[src/rtl/dice_input_ctrl.sv]
// Debounces the cycle and roll push-buttons and keeps the current die face (1..6).
// Optional feature: define DICE_RANDOM_EN so that a roll press loads the face from a free-running counter.
module dice_input_ctrl #(
    parameter int DEBOUNCE_CYCLES = 500000
) (
    input  logic       clk,
    input  logic       rst_full,
    input  logic       btn_cycle_raw,
    input  logic       btn_roll_raw,
    output logic       cycle_pulse,
    output logic       roll_pulse,
    output logic [2:0] dice_value,
    output logic [1:0] btn_state
);

    localparam int          BTN_CYCLE = 0;
    localparam int          BTN_ROLL  = 1;
    localparam logic [19:0] CNT_LAST  = 20'(DEBOUNCE_CYCLES - 1);

    typedef enum logic [1:0] {
        IDLE,
        PRESS_WAIT,
        HELD,
        RELEASE_WAIT
    } btn_fsm_t;

    logic [1:0] raw;
    logic [1:0] sync_a;
    logic [1:0] sync_b;
    logic [1:0] press;

    assign raw = {btn_roll_raw, btn_cycle_raw};

    // NOTE: sequential state uses non-blocking assignments so every flop samples pre-edge values.
    always_ff @(posedge clk) begin
        if (rst_full) begin
            sync_a <= '0;
            sync_b <= '0;
        end else begin
            sync_a <= raw;
            sync_b <= sync_a;
        end
    end

    for (genvar b = 0; b < 2; b++) begin : g_btn
        btn_fsm_t    state;
        logic [19:0] cnt;
        logic        held;

        // The press event is the cycle the counter has seen the last stable sample.
        assign press[b]     = (state == PRESS_WAIT) && sync_b[b] && (cnt == CNT_LAST);
        assign btn_state[b] = held;

        always_ff @(posedge clk) begin
            if (rst_full) begin
                state <= IDLE;
                cnt   <= '0;
                held  <= 1'b0;
            end else begin
                unique case (state)
                    IDLE: begin
                        if (sync_b[b]) begin
                            state <= PRESS_WAIT;
                            cnt   <= '0;
                        end
                    end
                    PRESS_WAIT: begin
                        if (!sync_b[b]) begin
                            state <= IDLE;
                        end else if (cnt == CNT_LAST) begin
                            state <= HELD;
                            held  <= 1'b1;
                        end else begin
                            cnt <= cnt + 20'd1;
                        end
                    end
                    HELD: begin
                        if (!sync_b[b]) begin
                            state <= RELEASE_WAIT;
                            cnt   <= '0;
                        end
                    end
                    RELEASE_WAIT: begin
                        if (sync_b[b]) begin
                            state <= HELD;
                        end else if (cnt == CNT_LAST) begin
                            state <= IDLE;
                            held  <= 1'b0;
                        end else begin
                            cnt <= cnt + 20'd1;
                        end
                    end
                    default: begin
                        state <= IDLE;
                        held  <= 1'b0;
                    end
                endcase
            end
        end
    end

    // Illegal encodings fold back to 1 so the face can never settle on 0 or 7.
    function automatic logic [2:0] next_face(input logic [2:0] v);
        return ((v >= 3'd6) || (v == 3'd0)) ? 3'd1 : v + 3'd1;
    endfunction

`ifdef DICE_RANDOM_EN
    logic [2:0] face_cnt;

    always_ff @(posedge clk) begin
        if (rst_full) begin
            face_cnt <= 3'd1;
        end else begin
            face_cnt <= next_face(face_cnt);
        end
    end
`endif

    always_ff @(posedge clk) begin
        if (rst_full) begin
            cycle_pulse <= 1'b0;
            roll_pulse  <= 1'b0;
            dice_value  <= 3'd1;
        end else begin
            cycle_pulse <= press[BTN_CYCLE];
            roll_pulse  <= press[BTN_ROLL];
`ifdef DICE_RANDOM_EN
            if (press[BTN_ROLL]) begin
                dice_value <= face_cnt;
            end else if (press[BTN_CYCLE]) begin
                dice_value <= next_face(dice_value);
            end
`else
            if (press[BTN_CYCLE]) begin
                dice_value <= next_face(dice_value);
            end
`endif
        end
    end

endmodule

[config.mk]
export PLATFORM = ihp-sg13g2
export DESIGN_NAME = dice_input_ctrl
export DESIGN_NICKNAME = d
export VERILOG_FILES = /design/src/rtl/dice_input_ctrl.sv
export SDC_FILE = /design/constraint.sdc
export NUM_CORES = 1
export LEC_CHECK = 0
export BUFFER_PORTS_ARGS = -buffer_cell sg13g2_buf_1
export CORE_MARGIN = 35
export CORE_UTILIZATION = 60
export CTS_CLUSTER_DIAMETER = 100
export CTS_CLUSTER_SIZE = 5
export DETAILED_ROUTE_END_ITERATION = 12
export PLACE_DENSITY = 0.81
export SETUP_SLACK_MARGIN = 0.1
export SLEW_MARGIN = 10
export SYNTH_ARGS = -nofsm -noshare
export SYNTH_HDL_FRONTEND = slang
export SYNTH_SLANG_ARGS = --single-unit
[constraint.sdc]
create_clock -name clk -period 1.52 [get_ports clk]
set_input_delay 0.304 -clock clk [delete_from_list [all_inputs] [get_ports clk]]
set_output_delay 0.304 -clock clk [all_outputs]
set_load 0.03 [all_outputs]
After elaboration in Yosys (flattened, before gate mapping)
Index checks and enable logic that the tools add are counted.
W data, S select, Z words.

operators by class
  equality and inequality tests = 24
  add/subtract/negate cells = 3
  mux-type cells = 37
  magnitude comparators = 1
  reductions and logical operators = 16

operators with widths
  kind                     count
  $mux W20                 10
  $pmux W20 S4             2
  $add A20 B1 Y20 const B  2
  $eq A20 B19 Y1 const B   2
  $mux W2                  12
  $ne A2 B2 Y1 const B     10
  $pmux W2 S4              2
  $reduce_and A4 Y1        4
  $reduce_and A5 Y1        2
  $eq A2 B2 Y1 const B     4
  $mux W1                  8
  $ne A3 B2 Y1 const B     2
  $ne A3 B3 Y1 const B     2
  $eq A2 B1 Y1 const B     2
  $logic_and A1 B1 Y1      4
  $logic_not A2 Y1         2
  $ne A2 B1 Y1 const B     2
  $pmux W1 S2              2
  $reduce_bool A2 Y1       2
  $add A3 B1 Y3 const B    1
  $ge A3 B3 Y1 const B     1
  $logic_not A3 Y1         1
  $mux W3                  1
  $logic_or A1 B1 Y1       1

storage, ports and cells
  logic and storage cells = 92
  register bits after elaboration = 55
  bits of input ports = 4
  output and inout port bits = 7

Logic depth before layout (Yosys ltp)
Gate-level depths: netlist of the first run.

  depth after elaboration = 4
  mapped depth = 7
  depth with buffers taken out = 5

Worst setup path after synthesis of the first run
Ideal clock, no wire load.

  kind = register -> register
  from = register g_btn[1].cnt[0]
  to = register g_btn[1].cnt[1]
  stages on the path, launching flop included = 7
  library setup time = 0.126 ns
  period minus slack after synthesis = 1.221 ns
  required time = 1.394 ns
  path buffers = 1
  arrival = 1.095 ns
  path slack = 0.299 ns
  cells stage by stage = dfrbpq_1 -> nand4_1 -> or4_1 -> o21ai_1 -> buf_1 -> mux2_1 -> a21oi_1

on the way
  longest elaborated chain between the ends = 4
  elaborated cells on any way between the ends = 6
  those cells by class = add/sub: 1; eq/ne: 1; mux: 4

ends and longest elaborated chain
  element                                            line    RTL
  start: declaration                                 47      logic [19:0] cnt;
  start signal: assignment                           74      cnt <= cnt + 20'd1;
  start signal: assignment                           90      cnt <= cnt + 20'd1;
  $add A20 B1 Y20 or $eq A20 B19 Y1 (tied branches)  --
  $mux W20 (*)                                       70, 86
  $mux W20 (on tied branches)                        84, 68
  $pmux W20 S4 (*)                                   60      unique case (state)

Mark *: on every way between the ends. The rest lies on a longest branch, timed or not. The select of a mux whose other input is x is not followed.
A chain may end at the register's enable or synchronous reset.

Final worst setup path of the first run
  from = register g_btn[1].cnt[1]
  to = register g_btn[1].cnt[4]

Same word-level chain as after synthesis.

==> results.cfg, run 1 <==
[min_path]
hold_path.class = in -> reg
min-delay-start = btn_cycle_raw

[critical_path]
worst_path_most_repeated_cell = o21ai_1
cp-end-kind = flip-flop
critPathArrivalTime_ns = 1.45
cp_slowest_cell = or4_1
critical_path_buf_inv_count = 1
crit_required_ns = 1.61
r2r_start = g_btn[1].cnt[1]
timing.critical_path.from = g_btn[1].cnt[1]
critPathTopFamily = simple AND/OR/NAND/NOR gates
crit_path_max_incr_delay_ns = 0.27
worstSetupPathType = reg -> reg
worstPathMaxFanout = 6
start_kind = flip-flop
worstPathCellList = nand4_1, or4_1, o21ai_1, buf_2, o21ai_1, a21oi_1

[yosys]
ys_seq_area_share_pct = 51.9
yosys_warnings = 1
synthTopCellsByArea = dfrbpq_1 52%, xnor2_1 5.0%, nor2_1 4.9%, a21oi_1 4.2%, nand4_1 3.4%
netlist_instances = 309
yosysTopAreaCell = dfrbpq_1
synth_area_per_cell_um2 = 16.8
ys_ff_latch = 55
synth_area_mm2 = 0.00519
synth_top_area_share_pct = 51.9
synth.distinct_cells = 29

[layout]
final_cell_mix = 55 x tiehi, 54 x dfrbpq_1, 35 x nor2_1, 28 x buf_1, 24 x a21oi_1
layout.cells.non_filler = 390
fin_nets = 395
final_common_cell = tiehi
diodes = 0
areaGrowthSynthToFinish_pct = 12.8
drive_gt1_share_pct = 4.36

[clock_tree]
postCtsHoldBufs = 0
clock-sinks = 55
clk_pin_slew_ns = 0.05
cts_tree = done
root_buffer = buf_4
clk_latency_ns = 0.22
cts_max_level = 3
numCtsBuffers = 9
clk_path_buf_depth = 2

[route]
drtPass1Iterations = 4
finalWirelength_um = 7520
viasPerCell = 5.74
drc = 0
initialDrtViolationCount = 160
wl_per_cell_um = 19.3
via_count = 2238
ant_nets = 0

[die]
coreArea_mm2 = 0.00805
boundaryPins = 11
die_area_mm2 = 0.0266
die_h_um = 163
start_util_pct = 64.5
tapCellCount = 0
fp-row-count = 23
die_w_um = 163

[global_route]
grt_remaining_overflow = 0
antenna_found_initial = 0
grt.total_usage_pct = 3.85
grt_use_metal2_pct = 8.92
grt-busiest-layer = Metal2
use_metal4_pct = 0
grt_pass1_vias = 2188
use_metal3_pct = 6.69
grt_pass1_wl_um = 12300
grt_max_degree = 9

[status]
status = completed

[timing]
hold_viol = 0
drv_slew = 0
relSlewSlack_pct = 88.8
rsz0062_at_grt = no
drv_fanout = 0
fin_tns_setup_ns = 0
period_minus_slack_ns = 1.36
fin_skew_ns = 0.00528
worstMarginPinSlew_ns = 0.282
fin_crit_sh_pct = 89.3
setup_viol_count_final = 0
max_clock_freq_mhz = 737

[power]
irDropWorstVdd_mv = 3.47
p_total_mw = 2.56
cellLeakagePower_nw = 157
cellPowerDensity_mw_per_mm2 = 437

[placed_design]
globalplace.congestion = 0.485
dp_hpwl_um = 5710
port_buffers = 10
dpl.cell_count = 376

[run]
maxCapViolCount = 0
-- stage by stage --
step,setup WS [ns],area (um2),util (%),hold WS (ns)
5_1_grt,0.0755,5860,72.7,0.197
3_3_place_gp,0.168,5680,70.5,0.248
4_1_cts,0.152,5820,72.2,0.207
6_report,0.162,5860,72.7,0.221
2_1_floorplan,0.299,5590,-,0.246
3_5_place_dp,0.168,5680,70.5,0.253
-- power breakdown --
part	internal (mW)	switching (mW)	total [mW]
combinational	0.0225	0.0588	0.0813
clock	0.221	0.283	0.504
sequential	1.97	0.00955	1.98
total	2.21	0.351	2.56
-- state kept, by name, summed over array words and instances (netlist names) --
signal / cells
roll_pulse: 1
sync_a: 2
g_btn.cnt: 40
dice_value: 3
cycle_pulse: 1
g_btn.state: 4
sync_b: 2
g_btn.held: 2
-- cell type report --
| cell class | count | area [um2] |
|---|---|---|
| Tie cell | 55 | 399 |
| Multi-Input combinational cell | 223 | 2300 |
| Clock buffer | 9 | 131 |
| Sequential cell | 55 | 2700 |
| Timing Repair Buffer | 31 | 236 |
| Fill cell | 366 | 2200 |
| Clock inverter | 1 | 5.44 |
| Inverter | 16 | 87.1 |
-- final timing paths --
check / end / slack [ns] / cells after the start
min: sync_a[0] / 0.22 / 2
max reg2reg: g_btn[1].cnt[4] / 0.16 / 6
min reg2reg: sync_b[1] / 0.27 / 1
max: g_btn[1].cnt[4] / 0.16 / 6
-- Yosys cell counts (all sizes together) --
cell and instances:
or3 7, and4 10, mux2 2, or4 3, o21ai 11, nor2 35, nor3 11, xor2 10
and2 6, xnor2 18, nor4 10, nor2b 12, inv 16, nand2b 6, nand3b 2, tiehi 1
dfrbpq 55, or2 4, nand3 16, nand4 16, nand2 13, buf 14, a21o 5, and3 2
a21oi 24
-- metal layers --
metal   part of all wire (%)  routed length [um]
Metal2                    51                3850
Metal3                    47                3500
Metal4                   2.0                 151
Metal5                  0.24                  18
-- cells by family after synthesis --
kind of cell,share of synthesized area (%)
compound gates,7.33
xor+xnor,7.82
buf+inv,3.63
flops,51.9
mux,0.699
other cells,0.140
simple gates,28.5
-- repair_timing --
| action | CTS | global route |
|---|---|---|
| resized for setup | 0 | 2 |
| setup endpoints to repair | 0 | 10 |
| setup buffers | 0 | 4 |
(Power assumes the default switching activity.)
==> inputs of run 2 (changes only) <==
--- a/config.mk
+++ b/config.mk
@@ -6,7 +6,7 @@
 export NUM_CORES = 1
 export LEC_CHECK = 0
 export BUFFER_PORTS_ARGS = -buffer_cell sg13g2_buf_1
-export CORE_MARGIN = 35
+export CORE_MARGIN = 22
 export CORE_UTILIZATION = 60
 export CTS_CLUSTER_DIAMETER = 100
 export CTS_CLUSTER_SIZE = 5
==> run 2 against run 1 <==
  * Die area is 29% lower
  * Sequential cell count stayed put
  * Sequential share of layout area is 0.16 points lower
  * Core utilization is 2.8 points lower
  * Critical path type unchanged
  * Highest routed layer unchanged
==> results.cfg, run 2 (synthesized netlist as in run 1, its figures left out) <==
[clock_tree]
root_buffer = buf_4
clk_latency_ns = 0.23
numCtsBuffers = 9
clk_path_buf_depth = 2
cts_resized = 0
cts_max_level = 3
cts_tree = done
clock-sinks = 55
clk_pin_slew_ns = 0.05

[die]
die_w_um = 137
boundaryPins = 11
tapCellCount = 0
fp-row-count = 24
start_util_pct = 61.8
die_area_mm2 = 0.0188
die_h_um = 137
coreArea_mm2 = 0.00840

[placed_design]
globalplace.congestion = 0.486
port_buffers = 10
dp_hpwl_um = 6000

[timing]
worstMarginPinSlew_ns = 0.275
max_clock_freq_mhz = 724
relSlewSlack_pct = 89.0
drv_slew = 0
drv_fanout = 0
setup_viol_count_final = 0
hold_viol = 0
fin_skew_ns = 0.00439
rsz0062_at_grt = no
fin_crit_sh_pct = 90.8
period_minus_slack_ns = 1.38
fin_tns_setup_ns = 0
holdWs_ns = 0.216

[global_route]
grt.total_usage_pct = 5.79
grt_remaining_overflow = 0
grt_pass1_wl_um = 12900
grt_pass1_vias = 2252
grt_max_degree = 9
antenna_found_initial = 0

[power]
cellPowerDensity_mw_per_mm2 = 437
irDropWorstVdd_mv = 5.02
cellLeakagePower_nw = 172

[layout]
regMostFlops = g_btn.cnt
drive_gt1_share_pct = 4.33
final_cell_mix = 55 x dfrbpq_1, 55 x tiehi, 35 x nor2_1, 30 x buf_1, 24 x a21oi_1
largest_reg_flops = 40
areaGrowthSynthToFinish_pct = 13.1
biggestRegsByFlops = g_btn.cnt x40, g_btn.state x4, dice_value x3
fin_nets = 398
diodes = 0

[route]
wl_per_cell_um = 20.0
drtPass1Iterations = 4
drc = 0
initialDrtViolationCount = 99
metal4_length_um = 253
via_count = 2279
wl_metal3_um = 3430
finalWirelength_um = 7850
highest_layer = Metal5
wl_metal2_um = 4160
viasPerCell = 5.80
ant_nets = 0

[critical_path]
worstPathMaxFanout = 8
rr_worst_depth = 6
cp-end-kind = flip-flop
r2r_setup_slack_ns = 0.14
crit_required_ns = 1.62
critPathArrivalTime_ns = 1.48
r2r_start = g_btn[1].cnt[0]
r2r-end = g_btn[1].cnt[1]
worstSetupPathType = reg -> reg
timing.critical_path.from = g_btn[1].cnt[0]
start_kind = flip-flop

[min_path]
hold_path.class = in -> reg
min-delay-start = btn_roll_raw
holdPathEnd = sync_a[1]
hold_depth = 2

[status]
status = completed

[run]
maxCapViolCount = 0
-- run 2: critical path, stage by stage (launching register included) --
cell	delay, ns
dfrbpq_1	0.26
nand4_1	0.19
or4_1	0.25
o21ai_1	0.15
buf_2	0.15
mux2_1	0.18
a21oi_1	0.08
-- run 2: final cells by class --
type | instances | area [um2]
Tie cell | 55 | 399
Sequential cell | 55 | 2690
Multi-Input combinational cell | 223 | 2300
Clock inverter | 1 | 5.44
Timing Repair Buffer | 34 | 254
Inverter | 16 | 87.1
Fill cell | 431 | 2530
Clock buffer | 9 | 131
-- run 2: how the worst max path moves through the flow --
stage                      endpoint  slack, ns
floorplan           g_btn[1].cnt[1]       0.30
global placement    g_btn[1].cnt[2]       0.18
detailed placement  g_btn[1].cnt[1]       0.12
CTS                 g_btn[1].cnt[1]       0.10
global route        g_btn[1].cnt[0]       0.08
finish              g_btn[1].cnt[1]       0.14
-- run 2: metrics by stage --
| step | power [mW] | setup WS [ns] | cell area (um2) | utilization [%] | instances |
|---|---|---|---|---|---|
| after CTS | 2.58 | 0.104 | 5830 | 69.3 | 387 |
| final | 2.57 | 0.139 | 5880 | 69.9 | 393 |
| after global routing | 2.64 | 0.0771 | 5880 | 69.9 | 393 |
| after floorplan | 2.07 | 0.299 | 5590 | - | 363 |
| after global placement | 2.08 | 0.183 | 5690 | 67.7 | 377 |
| after detailed placement | 2.08 | 0.125 | 5690 | 67.7 | 377 |
-- run 2: what timing repair did --
item / CTS / global route
setup buffers: 0 / 6
setup endpoints to repair: 0 / 12
hold buffers: 0 / 0
hold endpoints to repair: 0 / 0
-- run 2: report_power, final --
part / switching [mW] / internal (mW)
Sequential: 0.00969 / 1.97
Clock: 0.287 / 0.220
Combinational: 0.0598 / 0.0234
Total: 0.357 / 2.21
-- run 2: routing by layer --
metal,track usage (%),up-vias
Metal5,0,-
Metal4,0.172,2
Metal3,9.19,46
Metal2,14.5,1000
Metal1,-,1231
==> inputs of run 3 (changes only) <==
--- a/config.mk
+++ b/config.mk
@@ -5,6 +5,7 @@
 export SDC_FILE = /design/constraint.sdc
 export NUM_CORES = 1
 export LEC_CHECK = 0
+export ABC_AREA = 1
 export BUFFER_PORTS_ARGS = -buffer_cell sg13g2_buf_1
 export CORE_MARGIN = 22
 export CORE_UTILIZATION = 60
==> run 3 against run 2 <==
  * Cell area increased by 3.1%
  * Combinational power fell by 18%
  * Area after synthesis decreased by 6.4%
  * Power fell by 0.80%
  * First-iteration DRC count rose by 40%
  * Die area shrank 4.4%
  * Wire length up 4.4%
  * Sequential share of layout area decreased by 1.1 points
  * Non-clock buffer count increased by 27
  * Register-to-register slack lost 0.13 ns
  * Clock power up 3%
  * Synthesized cell count is 4.2% higher
  * Critical path type unchanged
  * Largest cell class unchanged
  * Largest power group unchanged
  * Highest routed layer is now Metal4
==> results.cfg, run 3 <==
[route]
wl_metal3_um = 2940
wl_metal2_um = 5050
initialDrtViolationCount = 139
drtPass1Iterations = 4
metal4_length_um = 206
ant_nets = 0
via_count = 2343
wl_per_cell_um = 18.6
finalWirelength_um = 8200
drc = 0
viasPerCell = 5.31

[layout]
regMostFlops = g_btn.cnt
fill_cells = 321
final_area_mm2 = 0.00606
final_common_cell = buf_1
biggestRegsByFlops = g_btn.cnt x40, g_btn.state x4, dice_value x3
register_area_mm2 = 0.00271
largest_reg_flops = 40
multi_input_area_mm2 = 0.00211
fin_nets = 446
final_cell_mix = 58 x buf_1, 55 x nor2_1, 55 x tiehi, 46 x dfrbpq_1, 39 x inv_1
drive_gt1_share_pct = 19.0
areaGrowthSynthToFinish_pct = 24.6
diodes = 0

[critical_path]
cp-end-kind = flip-flop
critPathArrivalTime_ns = 1.63
r2r_setup_slack_ns = 0.01
critical_path_buf_inv_count = 1
worstPathMaxFanout = 4
start_kind = flip-flop
worstSetupPathType = reg -> reg
cp_slowest_cell = dfrbpq_2
critPathTopFamily = simple AND/OR/NAND/NOR gates
crit_required_ns = 1.64
crit_path_max_incr_delay_ns = 0.20
worstPathCellList = nand2_2, nor2_2, nand3_1, nor2b_2, nand4_1, nor3_2, nand3_1, nor3_2, buf_1, nor2_1, nor2b_2

[yosys]
synth.distinct_cells = 23
synth_ff_type = dfrbpq_1
synth_top_area_share_pct = 55.4
yosysTopAreaCell = dfrbpq_1
yosys_warnings = 1
synth_area_mm2 = 0.00486
netlist_top_cells_count = 65 x nor2_1, 55 x dfrbpq_1, 44 x inv_1
ys_seq_area_share_pct = 55.4
ys_ff_latch = 55
synth_area_per_cell_um2 = 15.1
netlist_instances = 322
yosysMostFrequentCell = nor2_1
synthTopCellsByArea = dfrbpq_1 55%, nor2_1 9.7%, nor3_1 6.9%, inv_1 4.9%, nand2_1 4.2%

[global_route]
grt_pass1_vias = 2163
grt.total_usage_pct = 6.12
grt_max_degree = 9
antenna_found_initial = 0
grt_pass1_wl_um = 12400
grt_remaining_overflow = 0

[timing]
fin_crit_sh_pct = 99.2
fin_skew_ns = 0.00522
relSlewSlack_pct = 91.6
max_clock_freq_mhz = 663
drv_fanout = 0
setup_viol_count_final = 0
period_minus_slack_ns = 1.51
drv_slew = 0
hold_viol = 0
rsz0062_at_grt = yes
worstMarginPinSlew_ns = 0.212

[placed_design]
globalplace.congestion = 0.472
place_area_mm2 = 0.00539
dp_hpwl_um = 5510
port_buffers = 10

[die]
start_util_pct = 62.3
fp-row-count = 23
die_w_um = 134
die_area_mm2 = 0.0180
coreArea_mm2 = 0.00780
boundaryPins = 11
die_h_um = 134
tapCellCount = 0

[power]
irDropWorstVdd_mv = 3.77
p_total_mw = 2.55
cellPowerDensity_mw_per_mm2 = 421
cellLeakagePower_nw = 139

[clock_tree]
clock-sinks = 55
root_buffer = buf_4
numCtsBuffers = 9
clk_path_buf_depth = 2
clk_latency_ns = 0.23
cts_max_level = 3
postCtsHoldBufs = 0
cts_tree = done
clk_pin_slew_ns = 0.05

[min_path]
hold_path.class = in -> reg

[run]
maxCapViolCount = 0

[status]
status = completed
## run 3: cell types whose count changed after synthesis, sizes merged, moves of 11 or more
cell,change
nand2,+19
xnor2,-16
inv,+28
nor2,+31
nor3,+29
a21oi,-11
## run 3: layer usage
metal,up-vias,GRT usage [%],share of wire [%]
Metal1,1272,-,-
Metal2,1016,18.1,62
Metal3,55,7.78,36
Metal4,0,0,2.5
Metal5,-,0,0
## run 3: kinds of logic after synthesis
family / Yosys count / share of synthesized area [%]
XOR/XNOR: 2 / 0.597
AND/OR/NAND/NOR: 189 / 33.2
other: 1 / 0.149
flip-flops: 55 / 55.4
AO/OA/AOI/OAI: 25 / 4.78
buffers and inverters: 50 / 5.82
## run 3: metrics by stage
stage                     setup WS, ns  setup TNS [ns]  util (%)  instances  hold slack [ns]
after floorplan                  0.112               0         -        376            0.246
after global placement          0.0617               0      69.1        395            0.249
after detailed placement      0.000976               0      69.1        395            0.250
after CTS                       0.0487               0      73.1        419            0.201
after global routing           -0.0991          -0.588      77.6        441            0.188
final                           0.0118               0      77.6        441            0.210
## run 3: repair_timing
action / 4_1_cts / 5_1_grt
resized for setup: 15 / 48
setup buffers: 14 / 22
endpoints found under the setup margin: 12 / 33
cloned: 0 / 0
pin swaps: 10 / 20
## run 3: path summary, 6_finish.rpt
kind	startpoint	to	cells past startpoint
max reg2reg	g_btn[1].cnt[0]	g_btn[1].cnt[17]	11
max	g_btn[1].cnt[0]	g_btn[1].cnt[17]	11
min	btn_roll_raw	sync_a[1]	2
min reg2reg	sync_a[1]	sync_b[1]	1
## run 3: cell type report
cell class	count	area share, %
inverters	44	4.13
multi-input cells	216	34.9
flip-flops and latches	55	44.8
repair buffers	61	7.40
clock inverters	1	0.0899
clock buffers	9	2.16
tie cells	55	6.59
## run 3: report_power, final
| group | switching [mW] | internal (mW) | total (mW) |
|---|---|---|---|
| Sequential | 0.00308 | 1.96 | 1.96 |
| Clock | 0.300 | 0.221 | 0.521 |
| Combinational | 0.0497 | 0.0181 | 0.0679 |
